**config.mk**
```make
export PLATFORM = asap7
export DESIGN_NAME = fetch_decode_buffer_flat
export DESIGN_NICKNAME = d
export VERILOG_FILES = /design/src/rtl/fetch_decode_buffer_pkg.sv /design/src/rtl/fetch_decode_buffer_if.sv /design/src/rtl/fetch_decode_buffer_ctrl.sv /design/src/rtl/fetch_decode_buffer.sv /design/src/flat_wrapper.sv
export SDC_FILE = /design/constraint.sdc
export NUM_CORES = 1
export LEC_CHECK = 0
export BUFFER_PORTS_ARGS = -buffer_cell BUFx2_ASAP7_75t_R
export CORE_MARGIN = 0.5
export CORE_UTILIZATION = 64
export CORNER = TC
export DETAILED_ROUTE_END_ITERATION = 6
export GPL_ROUTABILITY_DRIVEN = 0
export PLACE_DENSITY = 0.91
export SKIP_CTS_REPAIR_TIMING = 1
export SLEW_MARGIN = 10
export SYNTH_ARGS = -nofsm -noshare
export SYNTH_HDL_FRONTEND = slang
export SYNTH_SLANG_ARGS = --single-unit
```
**constraint.sdc**
```tcl
# times in ps, capacitances in fF
create_clock -name clk -period 703 [get_ports clk]
set_input_delay 70.3 -clock clk [delete_from_list [all_inputs] [get_ports clk]]
set_output_delay 70.3 -clock clk [all_outputs]
set_load 3 [all_outputs]
```
**src/rtl/fetch_decode_buffer_pkg.sv**
```systemverilog
// Shared fetch-side types: the buffered packet layout and default buffer depth.
package fetch_pkg;

    localparam int FETCH_SIZE      = 32;
    localparam int FETCH_BUF_DEPTH = 4;

    typedef struct packed {
        logic [FETCH_SIZE-1:0] instruction;
        logic [FETCH_SIZE-1:0] current_pc;
        logic [FETCH_SIZE-1:0] imm;
        logic [FETCH_SIZE-1:0] pc_save;
        logic                  branch_prediction;
    } fetch_packet_t;

endpackage

```
**src/rtl/fetch_decode_buffer_if.sv**
```systemverilog
// Fetch->decode handshake bundle; master is the fetch/decode environment, slave is the buffer.
interface fetch_decode_buffer_if #(
    parameter int size  = 32,
    parameter int DEPTH = 4
);
    logic                     valid_i;
    logic [size-1:0]          instruction_i;
    logic [size-1:0]          current_pc_i;
    logic [size-1:0]          imm_i;
    logic [size-1:0]          pc_save_i;
    logic                     branch_prediction_i;
    logic                     flush;
    logic                     ready_i;
    logic                     ready_o;
    logic                     buble_o;
    logic                     valid_o;
    logic [size-1:0]          instruction_o;
    logic [size-1:0]          current_pc_o;
    logic [size-1:0]          imm_o;
    logic [size-1:0]          pc_save_o;
    logic                     branch_prediction_o;
    logic [$clog2(DEPTH):0]   count_o;

    modport master (
        output valid_i, instruction_i, current_pc_i, imm_i, pc_save_i,
               branch_prediction_i, flush, ready_i,
        input  ready_o, buble_o, valid_o, instruction_o, current_pc_o, imm_o,
               pc_save_o, branch_prediction_o, count_o
    );

    modport slave (
        input  valid_i, instruction_i, current_pc_i, imm_i, pc_save_i,
               branch_prediction_i, flush, ready_i,
        output ready_o, buble_o, valid_o, instruction_o, current_pc_o, imm_o,
               pc_save_o, branch_prediction_o, count_o
    );

endinterface

```
**src/rtl/fetch_decode_buffer_ctrl.sv**
```systemverilog
// Pointer/occupancy control for the fetch buffer; handles flush and, with
// FETCH_BUF_BYPASS_EN defined, the empty-buffer bypass decision.
module fetch_buffer_ctrl #(
    parameter int DEPTH = 4,
    parameter int AW    = $clog2(DEPTH),
    parameter int CW    = $clog2(DEPTH) + 1
) (
    input  logic          clk,
    input  logic          reset,
    input  logic          flush_i,
    input  logic          valid_i,
    input  logic          ready_i,
`ifdef FETCH_BUF_BYPASS_EN
    output logic          bypass_o,
`endif
    output logic [AW-1:0] wptr_o,
    output logic [AW-1:0] rptr_o,
    output logic [CW-1:0] count_o,
    output logic          push_o,
    output logic          ready_o,
    output logic          valid_o
);

    logic [AW-1:0] wptr_q, wptr_d;
    logic [AW-1:0] rptr_q, rptr_d;
    logic [CW-1:0] count_q, count_d;
    logic          stored_vld;
    logic          push;
    logic          pop;

    assign stored_vld = (count_q != '0);
    assign ready_o    = (count_q < CW'(DEPTH));
    assign pop        = stored_vld && ready_i && !flush_i;

`ifdef FETCH_BUF_BYPASS_EN
    logic bypass;
    // A bypassed packet taken by decode in the same cycle never enters storage.
    assign bypass   = !stored_vld && valid_i && !flush_i && !reset;
    assign push     = valid_i && ready_o && !flush_i && !(bypass && ready_i);
    assign valid_o  = stored_vld || bypass;
    assign bypass_o = bypass;
`else
    assign push     = valid_i && ready_o && !flush_i;
    assign valid_o  = stored_vld;
`endif

    always_comb begin
        wptr_d  = wptr_q;
        rptr_d  = rptr_q;
        count_d = count_q;
        if (flush_i) begin
            wptr_d  = '0;
            rptr_d  = '0;
            count_d = '0;
        end else begin
            if (push) wptr_d = wptr_q + AW'(1);
            if (pop)  rptr_d = rptr_q + AW'(1);
            count_d = count_q + CW'(push) - CW'(pop);
        end
    end

    always_ff @(posedge clk or posedge reset) begin
        if (reset) begin
            wptr_q  <= '0;
            rptr_q  <= '0;
            count_q <= '0;
        end else begin
            wptr_q  <= wptr_d;
            rptr_q  <= rptr_d;
            count_q <= count_d;
        end
    end

    assign wptr_o  = wptr_q;
    assign rptr_o  = rptr_q;
    assign count_o = count_q;
    assign push_o  = push;

endmodule

```
**src/rtl/fetch_decode_buffer.sv**
```systemverilog
// Fetch-to-decode packet FIFO: packet storage and head-field muxing.
// Optional same-cycle empty bypass is enabled by defining FETCH_BUF_BYPASS_EN.
module fetch_decode_buffer
    import fetch_pkg::*;
#(
    parameter int size  = FETCH_SIZE,
    parameter int DEPTH = FETCH_BUF_DEPTH
) (
    input logic                  clk,
    input logic                  reset,
    fetch_decode_buffer_if.slave bus
);

    localparam int AW = $clog2(DEPTH);
    localparam int CW = AW + 1;

    logic [AW-1:0] wptr;
    logic [AW-1:0] rptr;
    logic [CW-1:0] count;
    logic          push;
    fetch_packet_t in_pkt;
    fetch_packet_t head;
    fetch_packet_t slots [DEPTH];

    always_comb begin
        in_pkt                   = '0;
        in_pkt.instruction       = FETCH_SIZE'(bus.instruction_i);
        in_pkt.current_pc        = FETCH_SIZE'(bus.current_pc_i);
        in_pkt.imm               = FETCH_SIZE'(bus.imm_i);
        in_pkt.pc_save           = FETCH_SIZE'(bus.pc_save_i);
        in_pkt.branch_prediction = bus.branch_prediction_i;
    end

`ifdef FETCH_BUF_BYPASS_EN
    logic bypass;
`endif

    fetch_buffer_ctrl #(.DEPTH(DEPTH), .AW(AW), .CW(CW)) u_ctrl (
        .clk      (clk),
        .reset    (reset),
        .flush_i  (bus.flush),
        .valid_i  (bus.valid_i),
        .ready_i  (bus.ready_i),
`ifdef FETCH_BUF_BYPASS_EN
        .bypass_o (bypass),
`endif
        .wptr_o   (wptr),
        .rptr_o   (rptr),
        .count_o  (count),
        .push_o   (push),
        .ready_o  (bus.ready_o),
        .valid_o  (bus.valid_o)
    );

    // Slot 0 is the head after reset, so only it is cleared; the rest stay unreset.
    for (genvar i = 0; i < DEPTH; i++) begin : g_slot
        fetch_packet_t slot_q;
        if (i == 0) begin : g_rst
            always_ff @(posedge clk or posedge reset) begin
                if (reset)                          slot_q <= '0;
                else if (push && wptr == AW'(i))    slot_q <= in_pkt;
            end
        end else begin : g_nrst
            always_ff @(posedge clk) begin
                if (push && wptr == AW'(i)) slot_q <= in_pkt;
            end
        end
        assign slots[i] = slot_q;
    end

    always_comb begin
        head = slots[rptr];
`ifdef FETCH_BUF_BYPASS_EN
        if (bypass) head = in_pkt;
`endif
    end

    assign bus.instruction_o       = size'(head.instruction);
    assign bus.current_pc_o        = size'(head.current_pc);
    assign bus.imm_o               = size'(head.imm);
    assign bus.pc_save_o           = size'(head.pc_save);
    assign bus.branch_prediction_o = head.branch_prediction;
    assign bus.buble_o             = !bus.ready_o;
    assign bus.count_o             = count;

endmodule

```
**src/flat_wrapper.sv**
```systemverilog
// flat-port wrapper written by rule: the top's interface ports become plain ports
module fetch_decode_buffer_flat import fetch_pkg::*;
#(
    parameter int size  = FETCH_SIZE,
    parameter int DEPTH = FETCH_BUF_DEPTH
)
  (clk, reset, bus_valid_i, bus_instruction_i, bus_current_pc_i, bus_imm_i, bus_pc_save_i, bus_branch_prediction_i, bus_flush, bus_ready_i, bus_ready_o, bus_buble_o, bus_valid_o, bus_instruction_o, bus_current_pc_o, bus_imm_o, bus_pc_save_o, bus_branch_prediction_o, bus_count_o);
  fetch_decode_buffer_if #(.size(size), .DEPTH(DEPTH)) bus_i ();
  input logic clk;
  input logic reset;
  input wire logic [$bits(bus_i.valid_i)-1:0] bus_valid_i;
  input wire logic [$bits(bus_i.instruction_i)-1:0] bus_instruction_i;
  input wire logic [$bits(bus_i.current_pc_i)-1:0] bus_current_pc_i;
  input wire logic [$bits(bus_i.imm_i)-1:0] bus_imm_i;
  input wire logic [$bits(bus_i.pc_save_i)-1:0] bus_pc_save_i;
  input wire logic [$bits(bus_i.branch_prediction_i)-1:0] bus_branch_prediction_i;
  input wire logic [$bits(bus_i.flush)-1:0] bus_flush;
  input wire logic [$bits(bus_i.ready_i)-1:0] bus_ready_i;
  output wire logic [$bits(bus_i.ready_o)-1:0] bus_ready_o;
  output wire logic [$bits(bus_i.buble_o)-1:0] bus_buble_o;
  output wire logic [$bits(bus_i.valid_o)-1:0] bus_valid_o;
  output wire logic [$bits(bus_i.instruction_o)-1:0] bus_instruction_o;
  output wire logic [$bits(bus_i.current_pc_o)-1:0] bus_current_pc_o;
  output wire logic [$bits(bus_i.imm_o)-1:0] bus_imm_o;
  output wire logic [$bits(bus_i.pc_save_o)-1:0] bus_pc_save_o;
  output wire logic [$bits(bus_i.branch_prediction_o)-1:0] bus_branch_prediction_o;
  output wire logic [$bits(bus_i.count_o)-1:0] bus_count_o;
  assign bus_i.valid_i = bus_valid_i;
  assign bus_i.instruction_i = bus_instruction_i;
  assign bus_i.current_pc_i = bus_current_pc_i;
  assign bus_i.imm_i = bus_imm_i;
  assign bus_i.pc_save_i = bus_pc_save_i;
  assign bus_i.branch_prediction_i = bus_branch_prediction_i;
  assign bus_i.flush = bus_flush;
  assign bus_i.ready_i = bus_ready_i;
  assign bus_ready_o = bus_i.ready_o;
  assign bus_buble_o = bus_i.buble_o;
  assign bus_valid_o = bus_i.valid_o;
  assign bus_instruction_o = bus_i.instruction_o;
  assign bus_current_pc_o = bus_i.current_pc_o;
  assign bus_imm_o = bus_i.imm_o;
  assign bus_pc_save_o = bus_i.pc_save_o;
  assign bus_branch_prediction_o = bus_i.branch_prediction_o;
  assign bus_count_o = bus_i.count_o;
  fetch_decode_buffer #(.size(size), .DEPTH(DEPTH)) u_core (.clk(clk), .reset(reset), .bus(bus_i));
endmodule
```
==> results of run 1 <==
-- report_power, final --
part	leakage, uW	switching [uW]	total [uW]	internal [uW]
clock network	0.0182	317	647	330
registers	0.113	282	1860	1570
logic	0.202	769	1660	895
total	0.333	1370	4170	2800
-- synthesized netlist by cell type (all sizes together) --
cell type,count,area [sq um]
AND2,47,4.11
AND3,3,0.262
AND4,1,0.102
AND5,1,0.117
AO21,301,26.4
BUF,202,22.9
DFFASRHQN,136,51.6
DFFHQN,387,113
FA,1,0.204
INV,269,11.8
MAJ,1,0.131
NAND2,519,45.4
NOR2,130,11.4
OA21,473,48.3
OA211,129,15.0
OAI21,1,0.117
OR2,87,7.61
OR3,3,0.262
OR4,2,0.204
OR5,2,0.233
TIEHI,1,0.0437
XNOR2,5,0.802
-- cell families (layout without fill, tap and decap cells) --
| group | count (synthesis) | after routing | share of synthesized area |
|---|---|---|---|
| AO/OA/AOI/OAI | 904 | 904 | 0.250 |
| AND/OR/NAND/NOR | 795 | 795 | 0.194 |
| flip-flops | 523 | 523 | 0.457 |
| buffers and inverters | 471 | 754 | 0.0966 |
| XOR/XNOR | 5 | 5 | 0.00223 |
| adder cells (fa/ha/maj) | 2 | 2 | 0.000932 |
| other | 1 | 136 | 0.000122 |
-- cell type report --
cell class	instances	area, sq um
Sequential cell	523	164
Inverter	269	11.9
Clock buffer	39	10.7
Timing Repair Buffer	433	33.7
Tap cell	174	5.07
Multi-Input combinational cell	1706	161
Clock inverter	13	1.68
Tie cell	136	5.95
Fill cell	2417	162
-- path summary, 6_finish.rpt --
path | cells past startpoint | startpoint | slack (ps) | end
max | 5 | u_core.u_ctrl.rptr_o[1]$_DFFE_PP0P_ | 172 | bus_current_pc_o[0]
min | 3 | bus_flush | 9 | u_core.u_ctrl.wptr_o[1]$_DFFE_PP0P_
max reg2reg | 5 | u_core.u_ctrl.wptr_o[0]$_DFFE_PP0P_ | 271 | u_core.g_slot[2].slot_q[85]$_DFFE_PP_
min reg2reg | 2 | u_core.g_slot[3].slot_q[21]$_DFFE_PP_ | 65 | u_core.g_slot[3].slot_q[21]$_DFFE_PP_
max in group asynchronous | 4 | reset | 582 | u_core.g_slot[0].slot_q[112]$_DFFE_PP0P_
min in group asynchronous | 4 | reset | 17 | u_core.g_slot[0].slot_q[45]$_DFFE_PP0P_
-- flip-flops by register name, summed over array words and instances, names as in the netlist --
name                   cells
u_core.u_ctrl.count_o      3
u_core.g_slot.slot_q     516
u_core.u_ctrl.wptr_o       2
u_core.u_ctrl.rptr_o       2
-- metal layers --
layer | vias to the layer above | global-route usage | part of all wire
M5 | 0 | 0.0294 | 0.024
M4 | 216 | 0.0270 | 0.13
M7 | - | 0 | 0
M3 | 1839 | 0.282 | 0.51
M1 | 9360 | - | -
M6 | 0 | 0 | 0
M2 | 13222 | 0.315 | 0.34
-- worst max-delay path, delay by kind of cell (launching register included) --
| family | cells | cell delay, ps |
|---|---|---|
| DFF | 1 | 70 |
| AOI/OAI and AO/OA | 2 | 137 |
| buffers and inverters | 3 | 64 |
-- stage by stage --
step	instance area, sq um	utilization	hold WS [ps]	worst slack [ps]	total power [uW]
2_1_floorplan	366	-	63.6	266	3240
3_5_place_dp	372	0.669	64.9	272	3510
3_3_place_gp	372	0.669	64.8	275	3480
6_report	394	0.709	8.54	172	4170
5_1_grt	394	0.709	4.14	166	4280
4_1_cts	384	0.691	-13.2	190	4140
==> flow_summary.yaml, run 1 <==
synth:
  synth_cell_types: 29
  ys_seq_elements: 523
  ys_warn_count: 1
  synth_cells: 2701
  yosysSeqAreaShare: 0.457
  syn_area_sq_um: 360
  avgSynthCellArea_sq_um: 0.133
setup_path:
  crit_path_cell_trace: "INVx3 -> BUFx6f -> OA211x2 -> AO21x1 -> BUFx2"
  cp_data_arrival_time_ps: 460
  slowest_stage: "OA211x2"
  crit_type: "flip-flop to primary output"
  worstSetupStartpointType: "flip-flop"
  crit_path_end_kind: "primary output"
  cpPeakStageDelay_ps: 109
  path_max_fanout: 83
  required_ps: 633
sta:
  slew_viol_final: 63
  tns_ps: 0
  worst_slew_margin_rel: -0.272
  final_hold_viol_count: 0
  clock-skew-final_ps: 11.8
  fin_crit_ps: 531
  max_slew.worst_pin.slew_ps: 407
  rsz0062_at_grt: "false"
  setup_viol: 0
  max_freq_ghz: 1.88
  period_share: 0.755
global_route:
  grt_max_degree: 137
  overflow: 0
  grt_pass1_vias: 22593
  grt_usage: 0.134
  grt_pass1_wl_microns: 11000
clock_tree:
  numClockSinks: 523
  worstSkewPairLatency_ps: 101
  clkTransAtPathRegs_ps: 18
  numCtsBuffers: 28
  tritoncts: "done"
  max-clock-path-buffers: 3
  cts-root-buf: "BUFx8"
  htreeDepth: 1
routing:
  wl_per_cell_microns: 2.13
  dr_wl_m3_microns: 3590
  vias: 24637
  postRouteAntennaNets: 0
  route.detailed.drc: 0
  dr.pass1.iters: 4
  wl_m4_microns: 903
  first_iter_violations: 403
  avgViaCountPerCell: 7.48
  wl_m2_microns: 2350
  wl_microns: 7010
final_layout:
  final_cell_mix: "NAND2x1 (519), OA21x2 (473), BUFx2 (401), DFFHQNx1 (387), AO21x1 (299)"
  nNetsFinal: 3232
  antenna_cells: 0
  final_common_cell: "NAND2x1"
  drive_above_1_share: 0.395
  area_growth_pct: 9.49
  instances_no_fill: 3293
place:
  dp_hpwl_microns: 4150
  port_buffers: 268
  placedCellCount: 3109
outcome:
  violations: "max-slew violations"
  status: "finished, violations left"
floorplan:
  core-area_sq_um: 556
  row_count: 87
  die-width_microns: 24.7
  ios: 269
  dieArea_sq_um: 611
  die_h_microns: 24.7
  start_util: 0.648
pwr:
  power.leakage_uw: 0.333
  power_density_mw_per_mm2: 10600
  ir_drop_mv: 3.23
run:
  maxCapViolCount: 0
min_path:
  hp-class: "primary input to flip-flop"
(Power assumes the default switching activity.)
==> inputs of run 2 (changes only) <==
--- a/config.mk
+++ b/config.mk
@@ -5,13 +5,14 @@
 export SDC_FILE = /design/constraint.sdc
 export NUM_CORES = 1
 export LEC_CHECK = 0
+export ABC_AREA = 1
 export BUFFER_PORTS_ARGS = -buffer_cell BUFx2_ASAP7_75t_R
 export CORE_MARGIN = 0.5
-export CORE_UTILIZATION = 64
+export CORE_UTILIZATION = 60
 export CORNER = TC
 export DETAILED_ROUTE_END_ITERATION = 6
 export GPL_ROUTABILITY_DRIVEN = 0
-export PLACE_DENSITY = 0.91
+export PLACE_DENSITY = 0.86
 export SKIP_CTS_REPAIR_TIMING = 1
 export SLEW_MARGIN = 10
 export SYNTH_ARGS = -nofsm -noshare
==> constraint.sdc (replaced) <==
# times in ps, capacitances in fF
create_clock -name clk -period 550 [get_ports clk]
set_input_delay 55 -clock clk [delete_from_list [all_inputs] [get_ports clk]]
set_output_delay 55 -clock clk [all_outputs]
set_load 3 [all_outputs]
==> run 2 against run 1 <==
  * The flow now finishes without violations
  * Worst setup slack lost 150 ps
  * Critical path type unchanged
  * Hold slack lost 6.1 ps
  * Non-clock buffer count grew 192
  * Clock-buffer cell count grew 6
  * Via count grew 0.44%
  * Largest cell class is now multi-input combinational cells
  * Clock power grew 24%
  * Synthesized area shrank 0.68%
  * First-iteration DRC count grew 19%
  * Sequential cell count is the same
  * Register-to-register slack lost 120 ps
  * Sequential share of layout area shrank 1.2 points
==> flow_summary.yaml, run 2 <==
routing:
  dr.pass1.iters: 4
  wl_microns: 7120
  vias: 24745
  avgViaCountPerCell: 7.65
  route.detailed.drc: 0
  wl_per_cell_microns: 2.20
  postRouteAntennaNets: 0
  first_iter_violations: 479
setup_path:
  cpPeakStageDelay_ps: 79
  crit_path_end_kind: "primary output"
  r2r_slack_ps: 155
  cp_data_arrival_time_ps: 475
  required_ps: 495
  cpMostUsedCell: "AO21x1"
  crit_type: "flip-flop to primary output"
  worstSetupStartpointType: "flip-flop"
  crit_path_cell_trace: "INVx6 -> BUFx6f -> AO21x1 -> AO21x1 -> NAND2x1 -> BUFx2"
  path_max_fanout: 110
  slowest_stage: "DFFASRHQNx1"
final_layout:
  antenna_cells: 0
  utilization: 0.685
  area_growth_pct: 13.4
  largest_reg_flops: 516
  fill_cells: 2624
  final_cell_mix: "NAND2x1 (578), BUFx2 (578), OAI21x1 (519), AO21x1 (518), DFFHQNx1 (387)"
  regArea_sq_um: 164
  drive_above_1_share: 0.247
  nNetsFinal: 3169
  largest-register: "u_core.g_slot.slot_q"
  multi_input_area_sq_um: 169
outcome:
  status: "completed"
floorplan:
  die-width_microns: 25.4
  ios: 269
  dieArea_sq_um: 645
  row_count: 90
  start_util: 0.604
  die_h_microns: 25.4
  core-area_sq_um: 592
synth:
  synth-compound-area-share: 0.297
  yosysSeqAreaShare: 0.460
  synth_comb_area_leader: "compound AO/OA/AOI/OAI gates"
  async_reset_ff_frac: 0.260
  synth.top_cell.area_share: 0.316
  yosys-top-cells-area: "DFFHQNx1 (32%), OAI21x1 (17%), DFFASRHQNx1 (14%)"
  synthSimpleGateAreaFrac: 0.175
  yosys.area_share.adder: 0.000571
  ys_seq_elements: 523
  synth.most_common_cell: "NAND2x1"
  synth_ff_type: "DFFHQNx1"
  syn_area_sq_um: 357
  ys_warn_count: 1
  synth_cells: 2446
  avgSynthCellArea_sq_um: 0.146
  synth_xor_area_frac: 0
  synth_cell_types: 23
  synth_top_cell_by_area: "DFFHQNx1"
  synth_common_cells: "NAND2x1 (578), OAI21x1 (519), AO21x1 (518), DFFHQNx1 (387), DFFASRHQNx1 (136)"
sta:
  final_hold_viol_count: 0
  max_slew.worst_pin.slew_ps: 269
  clock-skew-final_ps: 11.0
  rsz0062_at_grt: "false"
  setup_viol: 0
  tns_ps: 0
  worst_slew_margin_rel: 0.161
  fin_crit_ps: 530
  max_freq_ghz: 1.89
  period_share: 0.963
  slew_viol_final: 0
clock_tree:
  numClockSinks: 523
  numCtsBuffers: 28
  tritoncts: "done"
  worstSkewPairLatency_ps: 100
  clkTransAtPathRegs_ps: 19
  max-clock-path-buffers: 3
  htreeDepth: 1
  cts-root-buf: "BUFx8"
global_route:
  grt_max_degree: 222
  grt_pass1_vias: 21962
  grt_usage: 0.124
  grt_pass1_wl_microns: 10700
  overflow: 0
min_path:
  hp-class: "primary input to flip-flop"
pwr:
  total_power_uw: 4160
  power.leakage_uw: 0.337
  power_density_mw_per_mm2: 10300
  ir_drop_mv: 3.26
run:
  maxCapViolCount: 0
place:
  port_buffers: 268
  dp_hpwl_microns: 4420
run 2: through the flow:
stage	setup slack, ps	instances	hold slack [ps]	cell area [sq um]
finish	20.4	3235	2.40	405
global route	9.29	3235	-1.14	405
CTS	30.1	2928	-23.1	382
detailed placement	134	2877	51.0	371
global placement	142	2877	50.4	371
floorplan	128	2581	49.2	363
run 2: power by group:
group	internal, uW	switching (uW)	leakage, uW
combinational	550	583	0.208
clock	419	386	0.0173
sequential	1870	347	0.111
run 2: final cells by class:
type                            count  area share
Clock buffer                       45      0.0273
Clock inverter                      6     0.00108
Tap cell                          180      0.0130
Multi-Input combinational cell   1707       0.417
Sequential cell                   523       0.406
Timing Repair Buffer              625       0.120
Inverter                           13     0.00180
Tie cell                          136      0.0147
run 2: worst paths after layout:
| kind | end | startpoint | cells past startpoint |
|---|---|---|---|
| min in group asynchronous | u_core.g_slot[0].slot_q[88]$_DFFE_PP0P_ | reset | 3 |
| setup reg to reg | u_core.g_slot[1].slot_q[39]$_DFFE_PP_ | u_core.u_ctrl.count_o[2]$_DFF_PP0_ | 7 |
| hold reg to reg | u_core.g_slot[3].slot_q[114]$_DFFE_PP_ | u_core.g_slot[3].slot_q[114]$_DFFE_PP_ | 1 |
| setup / recovery | bus_pc_save_o[26] | u_core.u_ctrl.rptr_o[0]$_DFFE_PP0P_ | 6 |
| max in group asynchronous | u_core.g_slot[0].slot_q[101]$_DFFE_PP0P_ | reset | 4 |
| hold / removal | u_core.g_slot[1].slot_q[5]$_DFFE_PP_ | bus_pc_save_i[4] | 4 |
run 2: cell families (layout without fill, tap and decap cells):
| family | after synthesis | count (layout) |
|---|---|---|
| adders and majority gates | 1 | 1 |
| AOI/OAI and AO/OA | 1039 | 1039 |
| buffers and inverters | 215 | 689 |
| other | 1 | 136 |
| DFF | 523 | 523 |
| and+or+nand+nor | 667 | 667 |
run 2: critical path, delay by kind of cell, from the launching register on:
kind,cells,cell delay [ps]
AO/OA/AOI/OAI,2,61
buffers and inverters,3,135
flip-flops,1,79
AND/OR/NAND/NOR,1,14
run 2: metal layers:
| layer | wire length (microns) | vias to the layer above | track usage |
|---|---|---|---|
| M5 | 161 | 4 | 0.0211 |
| M4 | 781 | 215 | 0.0228 |
| M1 | - | 9228 | - |
| M2 | 2320 | 13657 | 0.284 |
| M6 | 0 | 4 | 0 |
| M7 | 9 | - | 0 |
| M3 | 3840 | 1637 | 0.274 |
